<file path="config.mk">
export PLATFORM = asap7
export DESIGN_NAME = imem_stream_loader_flat
export DESIGN_NICKNAME = d
export VERILOG_FILES = /design/src/rtl/imem_stream_loader_if.sv /design/src/rtl/imem_stream_loader.sv /design/src/flat_wrapper.sv
export SDC_FILE = /design/constraint.sdc
export NUM_CORES = 1
export LEC_CHECK = 0
export BUFFER_PORTS_ARGS = -buffer_cell BUFx4_ASAP7_75t_R
export CORE_MARGIN = 2
export CORE_UTILIZATION = 39
export CORNER = BC
export CTS_BUF_LIST = BUFx2_ASAP7_75t_R BUFx4_ASAP7_75t_R BUFx8_ASAP7_75t_R
export DETAILED_ROUTE_END_ITERATION = 6
export HOLD_SLACK_MARGIN = 5.0
export SYNTH_ARGS = -nofsm -noshare
export SYNTH_HDL_FRONTEND = slang
export SYNTH_SLANG_ARGS = --single-unit
</file>
<file path="constraint.sdc">
# times in ps, capacitances in fF
create_clock -name clk -period 220 [get_ports clk]
set_input_delay 11 -clock clk [delete_from_list [all_inputs] [get_ports clk]]
set_output_delay 11 -clock clk [all_outputs]
set_load 10 [all_outputs]
</file>
<file path="src/rtl/imem_stream_loader_if.sv">
// Byte-stream input and instruction-memory write port of imem_stream_loader.
// slave  : the loader's view (consumes bytes, drives the memory write port).
// master : the surrounding system's view (byte source and memory).
interface imem_stream_loader_if #(
   parameter int ADDR_W = 8
);
   logic              in_valid;
   logic [7:0]        in_data;
   logic              in_ready;
   logic              imem_we;
   logic [ADDR_W-1:0] imem_addr;
   logic [15:0]       imem_wdata;

   modport master (
      output in_valid, in_data,
      input  in_ready, imem_we, imem_addr, imem_wdata
   );

   modport slave (
      input  in_valid, in_data,
      output in_ready, imem_we, imem_addr, imem_wdata
   );
endinterface

</file>
<file path="src/rtl/imem_stream_loader.sv">
// imem_stream_loader: receives a byte stream (count byte, then hi/lo byte
// pairs) and writes the assembled 16-bit words to consecutive instruction
// memory addresses starting at BASE_ADDR, keeping the core held meanwhile.
// Optional build macro LOADER_CHECKSUM_EN: a trailing XOR checksum byte
// must match the XOR of all preceding bytes of the session, else ERR.
module imem_stream_loader #(
   parameter int ADDR_W    = 8,
   parameter int DEPTH     = 32,
   parameter int BASE_ADDR = 0
) (
   input  logic                clk,
   input  logic                rst,
   input  logic                start,
   imem_stream_loader_if.slave bus,
   output logic                cpu_hold,
   output logic                busy,
   output logic                done,
   output logic                err,
   output logic [ADDR_W:0]     words_loaded
);

   localparam logic [2:0] S_IDLE  = 3'd0;
   localparam logic [2:0] S_COUNT = 3'd1;
   localparam logic [2:0] S_HI    = 3'd2;
   localparam logic [2:0] S_LO    = 3'd3;
   localparam logic [2:0] S_WRITE = 3'd4;
   localparam logic [2:0] S_CSUM  = 3'd5;
   localparam logic [2:0] S_DONE  = 3'd6;
   localparam logic [2:0] S_ERR   = 3'd7;

   // State entered once the last word (or an empty program) has been handled.
`ifdef LOADER_CHECKSUM_EN
   localparam logic [2:0] S_FIN = S_CSUM;
`else
   localparam logic [2:0] S_FIN = S_DONE;
`endif

   logic [2:0]        state_q, state_d;
   logic [7:0]        count_q, count_d;
   logic [7:0]        hi_q, hi_d;
   logic [ADDR_W-1:0] addr_q, addr_d;        // next address to write
   logic [ADDR_W-1:0] waddr_q, waddr_d;      // address presented on the port
   logic [15:0]       wdata_q, wdata_d;      // word presented on the port
   logic [ADDR_W:0]   words_q, words_d;
   logic              busy_q, done_q, err_q, hold_q;
`ifdef LOADER_CHECKSUM_EN
   logic [7:0]        csum_q, csum_d;
`endif
   logic              ready;
   logic              xfer;

   // Next-state and datapath decisions for the load session.
   always_comb begin
      state_d = state_q;
      count_d = count_q;
      hi_d    = hi_q;
      addr_d  = addr_q;
      waddr_d = waddr_q;
      wdata_d = wdata_q;
      words_d = words_q;
`ifdef LOADER_CHECKSUM_EN
      csum_d  = csum_q;
`endif
      ready = (state_q == S_COUNT) || (state_q == S_HI) ||
              (state_q == S_LO)    || (state_q == S_CSUM);
      xfer  = ready && bus.in_valid;

      case (state_q)
         S_IDLE, S_DONE, S_ERR: begin
            if (start) begin
               state_d = S_COUNT;
               words_d = '0;
               addr_d  = ADDR_W'(BASE_ADDR);
`ifdef LOADER_CHECKSUM_EN
               csum_d  = 8'h00;
`endif
            end
         end
         S_COUNT: begin
            if (xfer) begin
               count_d = bus.in_data;
`ifdef LOADER_CHECKSUM_EN
               csum_d  = csum_q ^ bus.in_data;
`endif
               if (bus.in_data == 8'h00)
                  state_d = S_FIN;
               else if (int'(bus.in_data) > (DEPTH - BASE_ADDR))
                  state_d = S_ERR;
               else
                  state_d = S_HI;
            end
         end
         S_HI: begin
            if (xfer) begin
               hi_d    = bus.in_data;
`ifdef LOADER_CHECKSUM_EN
               csum_d  = csum_q ^ bus.in_data;
`endif
               state_d = S_LO;
            end
         end
         S_LO: begin
            if (xfer) begin
               // Port registers change only as the write cycle begins, so
               // they hold the previous write's values until then.
               waddr_d = addr_q;
               wdata_d = {hi_q, bus.in_data};
`ifdef LOADER_CHECKSUM_EN
               csum_d  = csum_q ^ bus.in_data;
`endif
               state_d = S_WRITE;
            end
         end
         S_WRITE: begin
            addr_d  = addr_q + 1'b1;
            words_d = words_q + 1'b1;
            if (int'(words_q) + 1 == int'(count_q))
               state_d = S_FIN;
            else
               state_d = S_HI;
         end
         S_CSUM: begin
`ifdef LOADER_CHECKSUM_EN
            if (xfer)
               state_d = (bus.in_data == csum_q) ? S_DONE : S_ERR;
`endif
         end
         default: state_d = S_IDLE;
      endcase
   end

   // Register state, datapath and status; status flags are decoded from the
   // state being entered so they change together with it.
   always_ff @(posedge clk) begin
      if (rst) begin
         state_q <= S_IDLE;
         count_q <= 8'h00;
         hi_q    <= 8'h00;
         addr_q  <= '0;
         waddr_q <= '0;
         wdata_q <= 16'h0000;
         words_q <= '0;
         busy_q  <= 1'b0;
         done_q  <= 1'b0;
         err_q   <= 1'b0;
         hold_q  <= 1'b0;
`ifdef LOADER_CHECKSUM_EN
         csum_q  <= 8'h00;
`endif
      end else begin
         state_q <= state_d;
         count_q <= count_d;
         hi_q    <= hi_d;
         addr_q  <= addr_d;
         waddr_q <= waddr_d;
         wdata_q <= wdata_d;
         words_q <= words_d;
         busy_q  <= (state_d == S_COUNT) || (state_d == S_HI) || (state_d == S_LO) ||
                    (state_d == S_WRITE) || (state_d == S_CSUM);
         done_q  <= (state_d == S_DONE);
         err_q   <= (state_d == S_ERR);
         // The core stays held after an abort so a partial program never runs.
         hold_q  <= (state_d != S_IDLE) && (state_d != S_DONE);
`ifdef LOADER_CHECKSUM_EN
         csum_q  <= csum_d;
`endif
      end
   end

   assign bus.in_ready   = ready;
   assign bus.imem_we    = (state_q == S_WRITE);
   assign bus.imem_addr  = waddr_q;
   assign bus.imem_wdata = wdata_q;
   assign cpu_hold       = hold_q;
   assign busy           = busy_q;
   assign done           = done_q;
   assign err            = err_q;
   assign words_loaded   = words_q;

endmodule
</file>
<file path="src/flat_wrapper.sv">
// flat-port wrapper written by rule: the top's interface ports become plain ports
module imem_stream_loader_flat 
#(
   parameter int ADDR_W    = 8,
   parameter int DEPTH     = 32,
   parameter int BASE_ADDR = 0
)
  (clk, rst, start, cpu_hold, busy, done, err, words_loaded, bus_in_valid, bus_in_data, bus_in_ready, bus_imem_we, bus_imem_addr, bus_imem_wdata);
  imem_stream_loader_if #(.ADDR_W(ADDR_W)) bus_i ();
  input  logic clk;
  input  logic rst;
  input  logic start;
  output logic cpu_hold;
  output logic busy;
  output logic done;
  output logic err;
  output logic [ADDR_W:0] words_loaded;
  input wire logic [$bits(bus_i.in_valid)-1:0] bus_in_valid;
  input wire logic [$bits(bus_i.in_data)-1:0] bus_in_data;
  output wire logic [$bits(bus_i.in_ready)-1:0] bus_in_ready;
  output wire logic [$bits(bus_i.imem_we)-1:0] bus_imem_we;
  output wire logic [$bits(bus_i.imem_addr)-1:0] bus_imem_addr;
  output wire logic [$bits(bus_i.imem_wdata)-1:0] bus_imem_wdata;
  assign bus_i.in_valid = bus_in_valid;
  assign bus_i.in_data = bus_in_data;
  assign bus_in_ready = bus_i.in_ready;
  assign bus_imem_we = bus_i.imem_we;
  assign bus_imem_addr = bus_i.imem_addr;
  assign bus_imem_wdata = bus_i.imem_wdata;
  imem_stream_loader #(.ADDR_W(ADDR_W), .DEPTH(DEPTH), .BASE_ADDR(BASE_ADDR)) u_core (.clk(clk), .rst(rst), .start(start), .bus(bus_i), .cpu_hold(cpu_hold), .busy(busy), .done(done), .err(err), .words_loaded(words_loaded));
endmodule
</file>
<file path="asap7_excerpts/config.mk">
# From asap7/config.mk (excerpt)
# A value set with ?= is a default, which the design's own settings replace.
export DONT_USE_CELLS          = *x1p*_ASAP7* *xp*_ASAP7*
export DONT_USE_CELLS          += SDF* ICG*
export MIN_ROUTING_LAYER       ?= M2
export MIN_CLK_ROUTING_LAYER   ?= M4
export MAX_ROUTING_LAYER       ?= M7
</file>
<file path="asap7_excerpts/tech.lef">
# From asap7/lef/asap7_tech_1x_201209.lef (excerpt)
LAYER M2
  TYPE ROUTING ;
  DIRECTION HORIZONTAL ;
  WIDTH 0.018 ;
  PITCH 0.045 0.036 ;
END M2
LAYER M3
  TYPE ROUTING ;
  DIRECTION VERTICAL ;
  PITCH 0.036 ;
  WIDTH 0.018 ;
END M3
LAYER M4
  TYPE ROUTING ;
  DIRECTION HORIZONTAL ;
  PITCH 0.048 ;
  WIDTH 0.024 ;
END M4
LAYER M5
  TYPE ROUTING ;
  DIRECTION VERTICAL ;
  PITCH 0.048 ;
  WIDTH 0.024 ;
END M5
LAYER M6
  TYPE ROUTING ;
  DIRECTION HORIZONTAL ;
  PITCH 0.064 ;
  WIDTH 0.032 ;
END M6
LAYER M7
  TYPE ROUTING ;
  DIRECTION VERTICAL ;
  PITCH 0.064 ;
  WIDTH 0.032 ;
  TYPE ROUTING ;
  DIRECTION VERTICAL ;
END M7
# From asap7/lef/asap7sc7p5t_28_R_1x_220121a.lef (excerpt)
SITE asap7sc7p5t
  CLASS CORE ;
  SIZE 0.054 BY 0.270 ;
END asap7sc7p5t
</file>
<file path="asap7_excerpts/setRC.tcl">
# From asap7/setRC.tcl (excerpt)
# kohm/um and fF/um, for estimates until the routed wires are extracted.
set_layer_rc -layer M2 -resistance 4.62311E-02 -capacitance 1.84542E-01
set_layer_rc -layer M3 -resistance 3.63251E-02 -capacitance 1.53955E-01
set_layer_rc -layer M4 -resistance 2.03083E-02 -capacitance 1.89434E-01
set_layer_rc -layer M5 -resistance 1.93005E-02 -capacitance 1.71593E-01
set_layer_rc -layer M6 -resistance 1.18619E-02 -capacitance 1.76146E-01
set_layer_rc -layer M7 -resistance 1.25311E-02 -capacitance 1.47030E-01
set_wire_rc -signal -resistance 3.23151E-02 -capacitance 1.73323E-01
set_wire_rc -clock -resistance 5.13971E-02 -capacitance 1.44549E-01
</file>
<file path="asap7_excerpts/cells.lib">
/* An excerpt, not the whole library; the values are those that the flow read. It holds, for a
   selection of cell families, the type with the most instances after synthesis of the first run.
   Some cells of the worst setup path after synthesis of the first run are included. Some of that
   path's arcs have their delay table, with only the index points near the path's slews and loads.
   Units and nominal conditions, the same in each file, are given once. Everything else is left out.
   */
/* asap7/lib/NLDM/asap7sc7p5t_AO_RVT_FF_nldm_211120.lib.gz */
library (asap7sc7p5t_AO_RVT_FF_nldm_211120) {
  delay_model : table_lookup;
  capacitive_load_unit (1,ff);
  leakage_power_unit : "1pW";
  time_unit : "1ps";
  voltage_unit : "1V";
  input_threshold_pct_fall : 50;
  input_threshold_pct_rise : 50;
  nom_temperature : 0;
  nom_voltage : 0.77;
  output_threshold_pct_fall : 50;
  output_threshold_pct_rise : 50;
  slew_lower_threshold_pct_fall : 10;
  slew_lower_threshold_pct_rise : 10;
  slew_upper_threshold_pct_fall : 90;
  slew_upper_threshold_pct_rise : 90;
  operating_conditions (PVT_0P77V_0C) {
    process : 1;
    temperature : 0;
    voltage : 0.77;
  }
  lu_table_template (delay_template_7x7_x1) {
    variable_1 : input_net_transition;
    variable_2 : total_output_net_capacitance;
  }
  cell (AO21x1_ASAP7_75t_R) {
    area : 0.08748;
    pin (Y) {
      direction : output;
      function : "(A1 * A2) + (B)";
      timing () {
        related_pin : "A1";
        timing_sense : positive_unate;
        timing_type : combinational;
        cell_fall (delay_template_7x7_x1) {
          index_1 ("40, 80");
          index_2 ("0.72, 1.44, 2.88");
          values ( \
            "22.8343, 25.0844, 28.9883", \
            "28.8652, 31.261, 35.103" \
          );
        }
      }
    }
    pin (A1) {
      direction : input;
      capacitance : 0.620008;
    }
    pin (A2) {
      direction : input;
      capacitance : 0.634173;
    }
    pin (B) {
      direction : input;
      capacitance : 0.634463;
    }
  }
}
/* asap7/lib/NLDM/asap7sc7p5t_INVBUF_RVT_FF_nldm_220122.lib.gz */
library (asap7sc7p5t_INVBUF_RVT_FF_nldm_211120) {
  lu_table_template (delay_template_7x7_x1) {
    variable_1 : input_net_transition;
    variable_2 : total_output_net_capacitance;
  }
  cell (BUFx3_ASAP7_75t_R) {
    area : 0.08748;
    pin (Y) {
      direction : output;
      function : "A";
      timing () {
        related_pin : "A";
        timing_sense : positive_unate;
        timing_type : combinational;
        cell_rise (delay_template_7x7_x1) {
          index_1 ("5, 10, 20");
          index_2 ("1.44, 2.88, 5.76, 11.52");
          values ( \
            "11.5991, 13.2707, 16.1685, 21.4832", \
            "13.1278, 14.7776, 17.6644, 22.9715", \
            "15.8255, 17.495, 20.3944, 25.6585" \
          );
        }
      }
    }
    pin (A) {
      direction : input;
      capacitance : 0.693513;
    }
  }
  cell (INVx1_ASAP7_75t_R) {
    area : 0.04374;
    leakage_power () {
      value : 32.6162;
    }
    pin (Y) {
      direction : output;
      function : "!A";
      timing () {
        related_pin : "A";
        timing_sense : negative_unate;
        timing_type : combinational;
        cell_fall (delay_template_7x7_x1) {
          index_1 ("10, 20, 40");
          index_2 ("2.88, 5.76, 11.52");
          values ( \
            "11.3697, 17.9746, 31.2557", \
            "14.3589, 21.2492, 34.4354", \
            "18.6943, 27.2499, 40.9069" \
          );
        }
      }
    }
    pin (A) {
      direction : input;
      capacitance : 0.683716;
    }
  }
}
/* asap7/lib/NLDM/asap7sc7p5t_OA_RVT_FF_nldm_211120.lib.gz */
library (asap7sc7p5t_OA_RVT_FF_nldm_211120) {
  lu_table_template (delay_template_7x7_x1) {
    variable_1 : input_net_transition;
    variable_2 : total_output_net_capacitance;
  }
  cell (OAI21x1_ASAP7_75t_R) {
    area : 0.11664;
    pin (Y) {
      direction : output;
      function : "(!A1 * !A2) + (!B)";
      timing () {
        related_pin : "A2";
        timing_sense : negative_unate;
        timing_type : combinational;
        cell_rise (delay_template_7x7_x1) {
          index_1 ("10, 20, 40");
          index_2 ("1.44, 2.88");
          values ( \
            "10.7015, 14.4116", \
            "12.7978, 16.8088", \
            "15.9262, 20.5735" \
          );
        }
      }
    }
    pin (A1) {
      direction : input;
      capacitance : 1.23921;
    }
    pin (A2) {
      direction : input;
      capacitance : 1.07892;
    }
    pin (B) {
      direction : input;
      capacitance : 1.37889;
    }
  }
}
/* asap7/lib/NLDM/asap7sc7p5t_SIMPLE_RVT_FF_nldm_211120.lib.gz */
library (asap7sc7p5t_SIMPLE_RVT_FF_nldm_250407) {
  lu_table_template (delay_template_7x7) {
    variable_1 : input_net_transition;
    variable_2 : total_output_net_capacitance;
  }
  cell (AND3x1_ASAP7_75t_R) {
    area : 0.08748;
    pin (Y) {
      direction : output;
      function : "(A * B * C)";
      timing () {
        related_pin : "B";
        timing_sense : positive_unate;
        timing_type : combinational;
        cell_rise (delay_template_7x7) {
          index_1 ("10, 20, 40");
          index_2 ("0.72, 1.44, 2.88");
          values ( \
            "17.7186, 20.3156, 24.7689", \
            "19.5793, 22.1907, 26.653", \
            "22.2795, 24.9614, 29.5257" \
          );
        }
      }
    }
    pin (A) {
      direction : input;
      capacitance : 0.653322;
    }
    pin (B) {
      direction : input;
      capacitance : 0.612447;
    }
    pin (C) {
      direction : input;
      capacitance : 0.645417;
    }
  }
  cell (NAND2x1_ASAP7_75t_R) {
    area : 0.08748;
    cell_leakage_power : 73.0228;
    leakage_power () {
      value : 73.0228;
    }
    pin (Y) {
      direction : output;
      function : "(!A) + (!B)";
    }
    pin (A) {
      direction : input;
      capacitance : 1.07898;
    }
    pin (B) {
      direction : input;
      capacitance : 1.08055;
    }
  }
  cell (OR4x1_ASAP7_75t_R) {
    area : 0.10206;
    pin (Y) {
      direction : output;
      function : "(A) + (B) + (C) + (D)";
      timing () {
        related_pin : "C";
        timing_sense : positive_unate;
        timing_type : combinational;
        cell_fall (delay_template_7x7) {
          index_1 ("5, 10");
          index_2 ("0.72, 1.44");
          values ( \
            "25.011, 27.8934", \
            "25.9044, 28.7735" \
          );
        }
      }
    }
    pin (A) {
      direction : input;
      capacitance : 0.65693;
    }
    pin (B) {
      direction : input;
      capacitance : 0.613645;
    }
    pin (C) {
      direction : input;
      capacitance : 0.612334;
    }
    pin (D) {
      direction : input;
      capacitance : 0.630443;
    }
  }
}
/* asap7/lib/NLDM/asap7sc7p5t_SEQ_RVT_FF_nldm_220123.lib */
library (asap7sc7p5t_SEQ_RVT_FF_nldm_220123) {
  cell (DFFHQNx1_ASAP7_75t_R) {
    area : 0.2916;
    leakage_power () {
      value : 150.698;
    }
    pin (QN) {
      direction : output;
      function : "IQN";
    }
    pin (CLK) {
      direction : input;
      capacitance : 0.52201;
    }
    pin (D) {
      direction : input;
      capacitance : 0.62135;
    }
    ff (IQN,IQNN) {
      clocked_on : "CLK";
      next_state : "!D";
    }
  }
}
</file>
* Word level (Yosys, flattened, before mapping)
Cells that the tools add are included.
** Word-level totals
- Input bits :: 12
- Output and inout port bits :: 39
- Bits in registers :: 64
- Word-level logic and storage cells :: 62
** Operators by class
- Add/subtract/negate cells :: 3
- Mux-type cells :: 12
- Magnitude comparators :: 1
- Reductions and logical operators :: 18
- Equal/unequal tests :: 17
** Operators with widths (number)
- $eq 32x9->1 :: 1
- $eq 3x3->1 const B :: 8
- $mux 3 :: 7
- $pmux 9 s2 :: 1
- $pmux 8 s2 :: 1
- $pmux 3 s5 :: 1
- $eq 3x2->1 const B :: 4
- $add 9x1->10 const B :: 1
- $add 9x1->9 const B :: 1
- $mux 9 :: 1
- $add 8x1->8 const B :: 1
- $gt 8x6->1 const B :: 1
- $logic_not 8->1 :: 1
- $mux 8 :: 1
- $reduce_and 2->1 :: 4
- $logic_or 1x1->1 :: 7
- $eq 3x1->1 const B :: 2
- $logic_not 3->1 :: 1
- $ne 3x3->1 const B :: 1
- $reduce_bool 3->1 :: 1
- $reduce_or 3->1 :: 1
- $logic_and 1x1->1 :: 2
- $ne 2x2->1 const B :: 1
- $reduce_bool 2->1 :: 1

* Logic depth before layout (Yosys ltp)
Gate-level depths: netlist of the first run.
- Depth after elaboration :: 12
- Mapped depth :: 8
- Mapped depth without buffers :: 6

* Least setup slack after synthesis of the first run
OpenSTA, ideal clock, no wires.
- Kind :: register -> register
- From :: register u_core.words_q[7] (netlist: u_core.words_loaded[7])
- To :: register u_core.err_q (netlist: u_core.err)
- Slack :: 1.3 ps
- Data required time :: 204.7 ps
- Library setup time :: 15.3 ps
- Arrival time :: 203.4 ps
- Buffers on the path :: 1
- Stages on the path, launching flop included :: 8
- Cell sequence :: DFFHQNx1 BUFx3 INVx1 AO21x1 OR4x1 OR5x1 OAI21x1 AND3x1
** On the way
- Cells in the longest elaborated chain, start to end :: 5
** RTL lines
- from (decl) :: line imem_stream_loader.sv:44 : logic [ADDR_W:0] words_q, words_d;
- from (signal assigned) :: line imem_stream_loader.sv:157 : words_q <= words_d;
- $add 9x1->10 :: line imem_stream_loader.sv:117 : if (int'(words_q) + 1 == int'(count_q))
- $eq 32x9->1 :: line imem_stream_loader.sv:117
- $mux 3 :: line imem_stream_loader.sv:117
- $pmux 3 s5 :: line imem_stream_loader.sv:68 : case (state_q)
- $eq 3x3->1 :: line imem_stream_loader.sv:161 : err_q <= (state_d == S_ERR);
- to (signal assigned) :: line imem_stream_loader.sv:161
- to (decl) :: line imem_stream_loader.sv:45 : logic busy_q, done_q, err_q, hold_q;
Every way passes these cells.
A chain may end at the register's enable or synchronous reset.

* Worst setup path in the final report of the first run
- From :: register u_core.words_q[0] (netlist: u_core.words_loaded[0])
- To :: register u_core.done_q (netlist: u_core.done)
** On the way
- Cells in the longest elaborated chain, start to end :: 5
** RTL lines
- $add 9x1->10 :: line imem_stream_loader.sv:117
- $eq 32x9->1 :: line imem_stream_loader.sv:117
- $mux 3 :: line imem_stream_loader.sv:117
- $pmux 3 s5 :: line imem_stream_loader.sv:68
- $eq 3x3->1 :: line imem_stream_loader.sv:160 : done_q <= (state_d == S_DONE);
- to (signal assigned) :: line imem_stream_loader.sv:160
- to (decl) :: line imem_stream_loader.sv:45
Every way passes these cells.

* Use of the excerpt's cells after synthesis of the first run
** Cells by type
- DFFHQNx1 :: number 64, total area 18.662 um^2
- NAND2x1 :: number 50, total area 4.374 um^2
- INVx1 :: number 46, total area 2.012 um^2
- AO21x1 :: number 14, total area 1.225 um^2
- AND3x1 :: number 13, total area 1.137 um^2
- OAI21x1 :: number 6, total area 0.700 um^2
- OR4x1 :: number 3, total area 0.306 um^2
- BUFx3 :: number 3, total area 0.262 um^2
- other types (26) :: number 148, total area 16.519 um^2
- all cells :: number 347, total area 45.198 um^2

* Worst setup path after synthesis of the first run, arc by arc
OpenSTA, ideal clock, no wires.
** Start of the path
- Kind :: register -> register
- Launch clock arrival :: 0.0 ps
** Arc by arc
- DFFHQNx1 :: timing arc CLK -> QN, transitions rise -> rise, input transition 0.0 ps, load capacitance 0.69 fF, arc delay 32.1 ps, output arrival 32.1 ps
- BUFx3 :: timing arc A -> Y, transitions rise -> rise, input transition 12.4 ps, load capacitance 5.66 fF, arc delay 18.2 ps, output arrival 50.3 ps
- INVx1 :: timing arc A -> Y, transitions rise -> fall, input transition 14.5 ps, load capacitance 11.26 fF, arc delay 32.1 ps, output arrival 82.4 ps
- AO21x1 :: timing arc A1 -> Y, transitions fall -> fall, input transition 56.4 ps, load capacitance 0.61 fF, arc delay 25.0 ps, output arrival 107.4 ps
- OR4x1 :: timing arc C -> Y, transitions fall -> fall, input transition 8.0 ps, load capacitance 0.56 fF, arc delay 24.9 ps, output arrival 132.3 ps
- OR5x1 :: timing arc E -> Y, transitions fall -> fall, input transition 9.1 ps, load capacitance 1.65 fF, arc delay 36.1 ps, output arrival 168.4 ps
- OAI21x1 :: timing arc A2 -> Y, transitions fall -> rise, input transition 16.4 ps, load capacitance 2.71 fF, arc delay 15.5 ps, output arrival 183.8 ps
- AND3x1 :: timing arc B -> Y, transitions rise -> rise, input transition 22.4 ps, load capacitance 0.62 fF, arc delay 19.5 ps, output arrival 203.4 ps
** End of the path
- Arrival time :: 203.4 ps
- Data required time :: 204.7 ps
- Slack :: 1.3 ps

==> summary.md, run 1 <==
| Metric | Value |
|---|---|
| Critical R2R Capture | u_core.done |
| Vias in the first global route | 3163 |
| Max_cap viols | 0 |
| R2R Path Start | u_core.words_loaded[0] |
| CP Launch Type | flip-flop |
| Starting density of the core | 40.14% |
| VDD IR max | 5894 uV |
| Netlist cell types | 34 |
| Sequential Area | 18.68 um2 |
| Worst Skew | 2.829 ps |
| # rows | 39 |
| Critical-path maximum fanout | 7 |
| Commonest cells after routing, fill and taps aside | DFFHQNx1, BUFx4, NAND2x1 |
| CP peak stage delay | 49 ps |
| Critical path depth | 7 |
| Slew HR | 82.16% |
| Syn nets | 359 |
| Remaining antenna violation count | 0 |
| TritonRoute pass-1 iters | 3 |
| Final setup margin | 9.718 ps |
| Final wirelength | 967 um |
| Worst setup path endpoint | u_core.done |
| N_diodes | 0 |
| CTS Buf Count | 9 |
| Non-Filler Instances | 511 |
| Leak Pwr | 38.57 nW |
| Pre-CTS WS | 7.854 ps |
| DRT iter0 DRCs | 102 |
| Avg Vias per Cell | 6.350 |
| Syn. warnings | 1 |
| Worst hold path type | input pin to flip-flop |
| Ports | 51 |
| DRC viols | 0 |
| Setup slack, reg-to-reg | 10 ps |
| Vias | 3245 |
| Hold_ws | 4.927 ps |
| GRT Overall Usage | 5.575% |
| First-pass GRT wire length | 1550 um |
| Final instance area | 55.89 um2 |
| Final setup viols | 0 |
| Hold path start | rst |
| Crit path cell chain | OR5x1 > BUFx6f > XOR2x2 > AO21x1 > OR3x1 > OAI21x1 > AND3x1 |
| Worst r2r path cells | 7 |
| Worst path required time | 259 ps |
| GR Overflow Total | 0 |
| WS Path Type | flip-flop to flip-flop |
| Port bufs | 50 |
| Overall die height | 14.77 um |
| Top sig layer | M5 |
| Clock sinks | 64 |
| Filler instances | 617 |
| Post-Synthesis Cell Area | 45.20 um2 |
| Chip width | 14.77 um |
| Die area | 218.0 um2 |
| Tcrit/Tclk final | 95.58% |
| Core Box Area | 112.6 um2 |
| WL/cell | 1.892 um |
| Worst setup path startpoint | u_core.words_loaded[0] |
| H-tree Lvls | 3 |
| M4 WL | 78 um |
| Syn-to-layout area delta | 23.65% |
| Crit. End Element | flip-flop |
| CP Data Arrival Time | 249 ps |
| Synthesis-stage register bit count | 64 |
| Layout cell share with drive strength beyond 1 | 45.50% |
| Cell family with most CP delay | simple AND/OR/NAND/NOR gates |
| CTS Root Cell | BUFx4 |
| DRT M2 WL | 398 um |
| Register area share after synthesis | 41.29% |
| Area of the multi-input gates | 22.38 um2 |
| Power Dens Cells | 21070 mW/mm2 |
| Final Net Count | 440 |
| Period minus WS final | 210.3 ps |
| Main synth FF type | DFFHQNx1 |
| Final Wtd Congestion | 0.5399 |
| Endpoints failing hold | 0 |
| Outcome | complete, no violations |
| Dpl cells | 475 |
| Synth Instances | 347 |
| RSZ-0062 raised after global routing | false |
| Syn_area_per_cell | 0.1303 um2 |
| Worst Max-Slew Pin Slew | 57.09 ps |
| Slowest stage cell, crit path | DFFHQNx1 |
| CTS tree | done |
| DP HPWL | 694.4 um |
| DR WL M3 | 453 um |
| Fin. max-slew vios | 0 |
| Post-synth ARST share | 0% |
| Leading cell type in the layout, fill and taps excluded | DFFHQNx1 |
| Setup TNS | 0 ps |
| Worst-path clk slew | 18 ps |
| WP buf/inv | 1 |
| Largest net degree at the start of global routing | 32 |
| CTS max path bufs | 2 |
| Max Fclk | 4.756 GHz |
| Placed Area | 52.77 um2 |
| Clk Latency, worst-skew pair | 47 ps |
power by group:
part | internal (mW) | leakage [nW] | switching, mW
registers | 0.496 | 10.5 | 0.0268
logic | 0.154 | 26.9 | 0.194
clock network | 0.135 | 1.14 | 0.172
total | 0.785 | 38.6 | 0.393
kinds of logic (layout without fill, tap and decap cells):
family,after synthesis,count (layout),synth area share (%)
AO/OA/AOI/OAI,88,88,23.03
XOR/XNOR,11,11,3.935
buffers and inverters,72,158,9.323
flip-flops,64,64,41.29
AND/OR/NAND/NOR,112,112,22.42
layout make-up:
| cell class | instances | share of cell area, % |
|---|---|---|
| clock buffer | 11 | 2.087 |
| sequential | 64 | 33.42 |
| inverter | 48 | 3.835 |
| tap | 78 | 4.070 |
| clock inverter | 5 | 0.6783 |
| multi-input combinational | 211 | 40.05 |
| timing repair buffer | 94 | 15.86 |
worst reg2reg max path, stage by stage, from the launching register on:
cell and delay, ps:
DFFHQNx1 49, OR5x1 38, BUFx6f 18, XOR2x2 19, AO21x1 14, OR3x1 25, OAI21x1 18, AND3x1 21
metrics by stage:
step                      power [mW]  util (%)
final                          1.178     49.64
after global routing           1.212     49.64
after floorplan               0.8036         -
after CTS                      1.176     49.43
after global placement        0.8730     46.87
after detailed placement      0.8741     46.87
layer usage:
| metal | up-vias | track usage (%) |
|---|---|---|
| M7 | - | 0 |
| M4 | 38 | 2.595 |
| M1 | 1332 | - |
| M2 | 1745 | 12.09 |
| M6 | 0 | 0 |
| M3 | 130 | 10.64 |
| M5 | 0 | 1.982 |
registers in the layout, indices dropped and copies added (netlist names):
signal / flops
u_core.words_loaded: 9
u_core.addr_q: 8
u_core.cpu_hold: 1
u_core.count_q: 8
u_core.err: 1
u_core.done: 1
u_core.state_q: 3
u_core.bus.imem_addr: 8
u_core.bus.imem_wdata: 16
u_core.hi_q: 8
u_core.busy: 1
worst min path at each step:
stage / endpoint / cells past startpoint
floorplan: u_core.bus.imem_wdata[0] / 1
CTS: u_core.addr_q[2] / 4
global route: u_core.addr_q[4] / 4
finish: u_core.addr_q[4] / 4
global placement: u_core.words_loaded[6] / 2
detailed placement: u_core.words_loaded[4] / 2
what timing repair did:
action | in CTS | in global routing
setup buffers | 0 | 2
endpoints found under the setup margin | 1 | 1
hold endpoints to repair | 36 | 0
hold buffers | 18 | 0
resized for setup | 2 | 1
synthesized netlist by cell type, types with 3 or more instances:
cell      count  area share (%)
OR3x1        14             2.7
OR3x2         3            0.68
NAND2x1      50             9.7
NOR2x1        4            0.77
XOR2x2        6             2.1
OR4x1         3            0.68
AND3x1       13             2.5
AOI21x1      11             2.8
OR2x2         7             1.4
AO21x1       14             2.7
OR5x1         4             1.0
BUFx3         3            0.58
BUFx2        17             2.7
INVx1        46             4.5
OAI21x1       6             1.5
XNOR2x2       4             1.4
BUFx6f        4             1.3
OA21x2        4            0.90
AND2x2       11             2.1
DFFHQNx1     64              41
OA211x2      42              11
Power figures use the tool's default switching activity.
==> run 2, diff against run 1 <==
--- a/config.mk
+++ b/config.mk
@@ -5,6 +5,7 @@
 export SDC_FILE = /design/constraint.sdc
 export NUM_CORES = 1
 export LEC_CHECK = 0
+export ABC_AREA = 1
 export BUFFER_PORTS_ARGS = -buffer_cell BUFx4_ASAP7_75t_R
 export CORE_MARGIN = 2
 export CORE_UTILIZATION = 39
==> run 2 against run 1 <==
Clock power is 2% lower. Sequential power is 13% higher. Flip-flop and latch count stayed put.
==> summary.md, run 2 <==
| Metric | Value |
|---|---|
| Outcome | complete, no violations |
| Final Power | 1.547 mW (+31%) |
| Leak Pwr | 40.13 nW (+4.0%) |
| Synth top area share | 38.16% (-3.1 points) |
| Slew HR | 71.48% (-11 points) |
| Synth cell count leaders | INVx1, DFFHQNx1, NAND2x1, OA21x2, NOR2x1 |
| Vias in the first global route | 3270 (+3.4%) |
| Syn nets | 419 (+17%) |
| Netlist cell types | 30 (-12%) |
| Final Net Count | 497 (+13%) |
| CP Data Arrival Time | 250 ps (about the same) |
| Sequential Area | 18.69 um2 (about the same) |
| Tcrit/Tclk final | 96.44% (+0.86 points) |
| Post-Synthesis Cell Area | 48.90 um2 (+8.2%) |
| Final wirelength | 983 um (+1.7%) |
| H-tree Lvls | 3 (unchanged) |
| Setup slack, reg-to-reg | 8 ps (-2 ps) |
| Non-Filler Instances | 570 (+12%) |
| Part of the power in the clock network | 19.4% (-6.6 points) |
| Dpl cells | 531 (+12%) |
| CTS Buf Count | 9 (unchanged) |
| CTS tree | done |
| Worst-path clk slew | 18 ps (about the same) |
| Overall die height | 15.20 um (+2.9%) |
| Final setup viols | 0 (unchanged) |
| DRC viols | 0 (unchanged) |
| Setup TNS | 0 ps (unchanged) |
| Syn. warnings | 1 (unchanged) |
| DRT iter0 DRCs | 89 (-13%) |
| Fin. max-slew vios | 0 (unchanged) |
| Commonest cells after routing, fill and taps aside | INVx1, DFFHQNx1, BUFx4 |
| Max Fclk | 4.713 GHz (-0.89%) |
| Crit. End Element | flip-flop |
| CTS Root Cell | BUFx4 |
| Port bufs | 50 (unchanged) |
| Period minus WS final | 212.2 ps (+1.891 ps) |
| Max_cap viols | 0 (unchanged) |
| R2R Path Start | u_core.state_q[1] |
| Largest net degree at the start of global routing | 57 (+78%) |
| Starting density of the core | 40.70% (+0.56 points) |
| Die area | 230.9 um2 (+5.9%) |
| Post-synth ARST share | 0% (unchanged) |
| Area contributors post-synth | DFFHQNx1, NAND2x1, INVx1 |
| Dominant cell type by area after synthesis | DFFHQNx1 |
| Avg Vias per Cell | 6.067 (-4.5%) |
| Clock sinks | 64 (unchanged) |
| Worst setup path endpoint | u_core.busy |
| Clk Latency, worst-skew pair | 47 ps (about the same) |
| Logic pwr share | 42.4% (+13 points) |
| Synth Instances | 407 (+17%) |
| Worst r2r path cells | 9 (+2) |
| VDD IR max | 9251 uV (+57%) |
| Chip width | 15.20 um (+2.9%) |
| Synthesis-stage register bit count | 64 (unchanged) |
| Area of the multi-input gates | 25.24 um2 (+13%) |
| M4 WL | 65 um (-17%) |
| Power Dens Cells | 25990 mW/mm2 (+23%) |
| Remaining antenna violation count | 0 (unchanged) |
| Worst setup path startpoint | u_core.state_q[1] |
| Worst Max-Slew Pin Slew | 91.28 ps (+34.19 ps) |
| Most numerous cell in the Yosys netlist | INVx1 |
| Max reg flops | 16 (unchanged) |
| DRT M2 WL | 402 um (+1.0%) |
| DP HPWL | 719.3 um (+3.6%) |
| # rows | 40 (+2.6%) |
| WS Path Type | flip-flop to flip-flop |
| TritonRoute pass-1 iters | 2 (-1) |
| Final Wtd Congestion | 0.5439 (+0.74%) |
| Worst Skew | 2.470 ps (-0.3588 ps) |
| Worst path required time | 258 ps (about the same) |
| CP Launch Type | flip-flop |
| Sequential power share | 38.2% (-6.2 points) |
| Core Box Area | 120.1 um2 (+6.7%) |
| Layout cell share with drive strength beyond 1 | 41.43% (-4.1 points) |
| Worst hold path type | input pin to flip-flop |
| Syn-to-layout area delta | 21.68% |
| WL/cell | 1.725 um (-8.9%) |
| GRT Overall Usage | 5.375% (-0.20 points) |
| Register area share after synthesis | 38.16% (-3.1 points) |
| Main synth FF type | DFFHQNx1 |
| Ports | 51 (unchanged) |
| Pint | 0.9272 mW (+18%) |
| Syn_area_per_cell | 0.1201 um2 (-7.8%) |
| Switch Pwr | 0.6193 mW (+58%) |
| Filler instances | 657 (+6.5%) |
| Leading cell type in the layout, fill and taps excluded | INVx1 |
| Critical-path maximum fanout | 10 (+3) |
| Sw frac | 40.05% (+6.7 points) |
| GR Overflow Total | 0 (unchanged) |
| Hold_ws | 7.464 ps (+2.537 ps) |
| CTS max path bufs | 2 (unchanged) |
| N_diodes | 0 (unchanged) |
| Critical R2R Capture | u_core.busy |
| DR WL M3 | 480 um (+6.0%) |
| Endpoints failing hold | 0 (unchanged) |
| First-pass GRT wire length | 1586 um (+2.3%) |
| Vias | 3458 (+6.6%) |
run 2: cell families (layout without fill, tap and decap cells):
logic type                after synthesis  count (layout)  synth area share, %
AOI/OAI and AO/OA                      98              98                21.94
and+or+nand+nor                       133             133                26.30
xor gates and xnor gates                9               9                2.982
buffers and inverters                 103             186                10.61
DFF                                    64              64                38.16
run 2: how the worst min path moves through the flow:
stage	from	to	cells after the start
after floorplan	rst	u_core.state_q[0]	1
after global placement	rst	u_core.state_q[0]	2
after detailed placement	rst	u_core.state_q[0]	2
after CTS	bus_in_data[4]	u_core.hi_q[4]	4
after global routing	bus_in_data[4]	u_core.hi_q[4]	4
final	bus_in_data[4]	u_core.hi_q[4]	4
run 2: final cells by class:
type                    count  area share, %
clock buffers               9          1.544
clock inverters             7         0.9556
inverters                  86          6.518
multi-input cells         240          42.42
flip-flops and latches     64          31.41
well taps                  80          3.921
repair buffers             84          13.23
run 2: metal layers:
metal | vias up | part of all wire (%) | track usage, %
M2 | 1826 | 41 | 11.52
M3 | 139 | 49 | 10.55
M5 | 0 | 3.5 | 2.117
M6 | 0 | 0 | 0
M4 | 44 | 6.6 | 2.049
M7 | - | 0 | 0
M1 | 1449 | - | -
run 2: metrics by stage:
stage | cell area, um2 | util [%] | setup WS [ps]
6_report | 59.50 | 49.53 | 7.827
5_1_grt | 59.50 | 49.53 | -0.4489
4_1_cts | 59.06 | 49.16 | 2.340
3_5_place_dp | 56.10 | 46.70 | 6.528
3_3_place_gp | 56.10 | 46.70 | 9.876
2_1_floorplan | 48.92 | - | 1.945
run 2: power by group through the flow:
stage	Combinational, mW	Sequential [mW]	Clock, mW
6_report	0.655	0.591	0.300
2_1_floorplan	0.532	0.599	0
3_5_place_dp	0.637	0.607	0
3_3_place_gp	0.634	0.607	0
5_1_grt	0.686	0.594	0.320
4_1_cts	0.651	0.590	0.304
run 2: timing repair:
| action | 4_1_cts | 5_1_grt |
|---|---|---|
| hold buffers | 20 | 2 |
| hold endpoints to repair | 28 | 2 |
| pin swaps | 0 | 0 |
| endpoints found under the setup margin | 1 | 2 |
| setup buffers | 0 | 1 |
| resized for setup | 1 | 3 |
run 2: worst max-delay path, cell delays in order, from the launching register on:
cell and delay, ps:
DFFHQNx2 57, AND3x1 33, AND2x4 22, INVx3 12, AO21x1 19, NAND2x1 13, INVx1 9, OAI21x1 9
NAND2x1 14, OAI21x1 11
==> run 3, diff against run 2 <==
--- a/config.mk
+++ b/config.mk
@@ -13,6 +13,7 @@
 export CTS_BUF_LIST = BUFx2_ASAP7_75t_R BUFx4_ASAP7_75t_R BUFx8_ASAP7_75t_R
 export DETAILED_ROUTE_END_ITERATION = 6
 export HOLD_SLACK_MARGIN = 5.0
+export SETUP_SLACK_MARGIN = 50.0
 export SYNTH_ARGS = -nofsm -noshare
 export SYNTH_HDL_FRONTEND = slang
 export SYNTH_SLANG_ARGS = --single-unit
==> run 3 against run 2 <==
Power increased by 11%. Register-to-register slack improved by 8 ps. Hold slack about the same. Sequential power increased by 0.7%. Combinational power increased by 26%. Utilization increased by 5.3 points. Clock power decreased by 2%. Count of clock-buffer cells in the layout increased by 2. Sequential share of layout area decreased by 2.9 points. Worst setup slack improved by 7.7 ps. Wire length increased by 8.7%.
==> summary.md, run 3 (synthesized netlist as in run 2, its figures left out) <==
| Metric | Value |
|---|---|
| Outcome | complete, no violations |
| Core Box Area | 120.1 um2 (unchanged) |
| H-tree Lvls | 3 (unchanged) |
| Setup slack, reg-to-reg | 16 ps (+8 ps) |
| Final Wtd Congestion | 0.5446 (+0.13%) |
| Period minus WS final | 204.5 ps (-7.717 ps) |
| Endpoints failing hold | 0 (unchanged) |
| M4 WL | 62 um (-4.6%) |
| First-pass GRT wire length | 1730 um (+9.1%) |
| Max Fclk | 4.891 GHz (+3.8%) |
| Final Power | 1.718 mW (+11%) |
| Final Net Count | 523 (+5.2%) |
| DRC viols | 0 (unchanged) |
| Die area | 230.9 um2 (unchanged) |
| Layout cell share with drive strength beyond 1 | 52.91% (+11 points) |
| CTS Buf Count | 9 (unchanged) |
| CTS max path bufs | 2 (unchanged) |
| Fin. max-slew vios | 0 (unchanged) |
| CTS tree | done |
| N_diodes | 0 (unchanged) |
| Final instance area | 65.83 um2 (+11%) |
| Setup TNS | 0 ps (unchanged) |
| Overall die height | 15.20 um (unchanged) |
| Max reg flops | 16 (unchanged) |
| Largest net degree at the start of global routing | 57 (unchanged) |
| Leading cell type in the layout, fill and taps excluded | INVx1 |
| Worst-path clk slew | 18 ps (about the same) |
| Clock sinks | 64 (unchanged) |
| Worst hold endpoint | u_core.hi_q[3] |
| WS Path Type | flip-flop to flip-flop |
| TritonRoute pass-1 iters | 2 (unchanged) |
| Vias | 3682 (+6.5%) |
| Power Dens Cells | 26090 mW/mm2 (+0.38%) |
| Top sig layer | M5 |
| Slew HR | 76.20% (+4.7 points) |
| DR WL M3 | 537 um (+12%) |
| WL/cell | 1.794 um (+4.0%) |
| Crit. End Element | flip-flop |
| Worst r2r path cells | 9 (unchanged) |
| CTS Root Cell | BUFx4 |
| Worst Max-Slew Pin Slew | 76.15 ps (-15.13 ps) |
| Clk Latency, worst-skew pair | 46 ps (about the same) |
| Commonest cells after routing, fill and taps aside | INVx1, DFFHQNx1, BUFx4 |
| Hold path start | bus_in_data[3] |
| RSZ-0062 raised after global routing | true |
| Worst path required time | 256 ps (about the same) |
| Remaining antenna violation count | 0 (unchanged) |
| Hold Path Cell Cnt | 4 (unchanged) |
| CP Data Arrival Time | 241 ps (-9 ps) |
| Placed Area | 56.22 um2 (+0.21%) |
| GRT Overall Usage | 5.809% (+0.43 points) |
| Ports | 51 (unchanged) |
| Final setup viols | 0 (unchanged) |
| Max_cap viols | 0 (unchanged) |
| Final wirelength | 1069 um (+8.7%) |
| Port bufs | 50 (unchanged) |
| VDD IR max | 7550 uV (-18%) |
| CP Launch Type | flip-flop |
| Avg Vias per Cell | 6.178 (+1.8%) |
| DP HPWL | 721.1 um (+0.25%) |
| Starting density of the core | 40.70% (unchanged) |
| Leak Pwr | 49.36 nW (+23%) |
| Syn-to-layout area delta | 34.62% |
| # rows | 40 (unchanged) |
| Chip width | 15.20 um (unchanged) |
| Critical R2R Capture | u_core.busy |
| DRT M2 WL | 438 um (+9.0%) |
| R2R Path Start | u_core.words_loaded[3] |
| Worst Skew | 2.657 ps (+0.1876 ps) |
| GR Overflow Total | 0 (unchanged) |
| Worst hold path type | input pin to flip-flop |
| Vias in the first global route | 3521 (+7.7%) |
| DRT iter0 DRCs | 87 (-2.2%) |
| Filler instances | 638 (-2.9%) |
| Tcrit/Tclk final | 92.93% (-3.5 points) |
| Critical-path maximum fanout | 6 (-4) |
## run 3: cell types whose count changed in the layout (fill, tap and decap cells not counted), sizes merged
cell / delta
BUF: +27
INV: -1
## run 3: metrics by stage
step,util [%],hold slack (ps),setup WS [ps],cells
floorplan,-,7.400,9.371,407
global placement,46.80,28.14,10.23,530
detailed placement,46.80,27.89,7.631,530
CTS,53.68,6.747,14.29,590
global route,54.79,5.040,6.069,596
finish,54.79,7.498,15.54,596
## run 3: cell type report
cell class / instances / area, um2 / share of cell area, %
timing repair inverter: 1 / 0.1021 / 0.1550
clock buffer: 11 / 1.064 / 1.617
sequential: 64 / 18.75 / 28.48
multi-input combinational: 240 / 27.25 / 41.40
timing repair buffer: 109 / 11.81 / 17.94
inverter: 86 / 4.126 / 6.268
tap: 80 / 2.333 / 3.544
clock inverter: 5 / 0.3937 / 0.5980
## run 3: how the worst max path moves through the flow
| stage | start | endpoint | cells past startpoint |
|---|---|---|---|
| after global routing | u_core.words_loaded[0] | u_core.cpu_hold | 9 |
| after floorplan | u_core.state_q[2] | u_core.addr_q[4] | 9 |
| after detailed placement | u_core.state_q[2] | u_core.addr_q[4] | 9 |
| final | u_core.words_loaded[3] | u_core.busy | 9 |
| after global placement | u_core.state_q[2] | u_core.addr_q[4] | 9 |
| after CTS | u_core.words_loaded[0] | u_core.cpu_hold | 9 |
## run 3: repair_timing
action                     CTS  global route
pin swaps                   39            23
gates cloned                 7             0
setup endpoints to repair   56            58
setup buffers               17             6
hold endpoints to repair    28             0
hold buffers                20             0
gates resized for setup     68            15
## run 3: where the power goes
group          switching [mW]  internal, mW  total, mW
registers              0.0450         0.550      0.595
clock network           0.172         0.122      0.294
logic                   0.452         0.377      0.828
total                   0.669          1.05       1.72
## run 3: per-layer routing
layer | vias up | global-route usage, %
M7 | - | 0
M6 | 0 | 0
M5 | 0 | 1.676
M4 | 37 | 1.946
M3 | 146 | 11.92
M2 | 1998 | 12.62
M1 | 1501 | -
## run 3: critical path, stage by stage (launching register included)
cell	delay [ps]
DFFHQNx2	51
NOR2x2	18
NAND2x2	23
OAI21x1	13
NAND2x1	14
XOR2x1	23
NAND3x1	10
OAI21x1	15
NAND2x1	14
OAI21x1	11
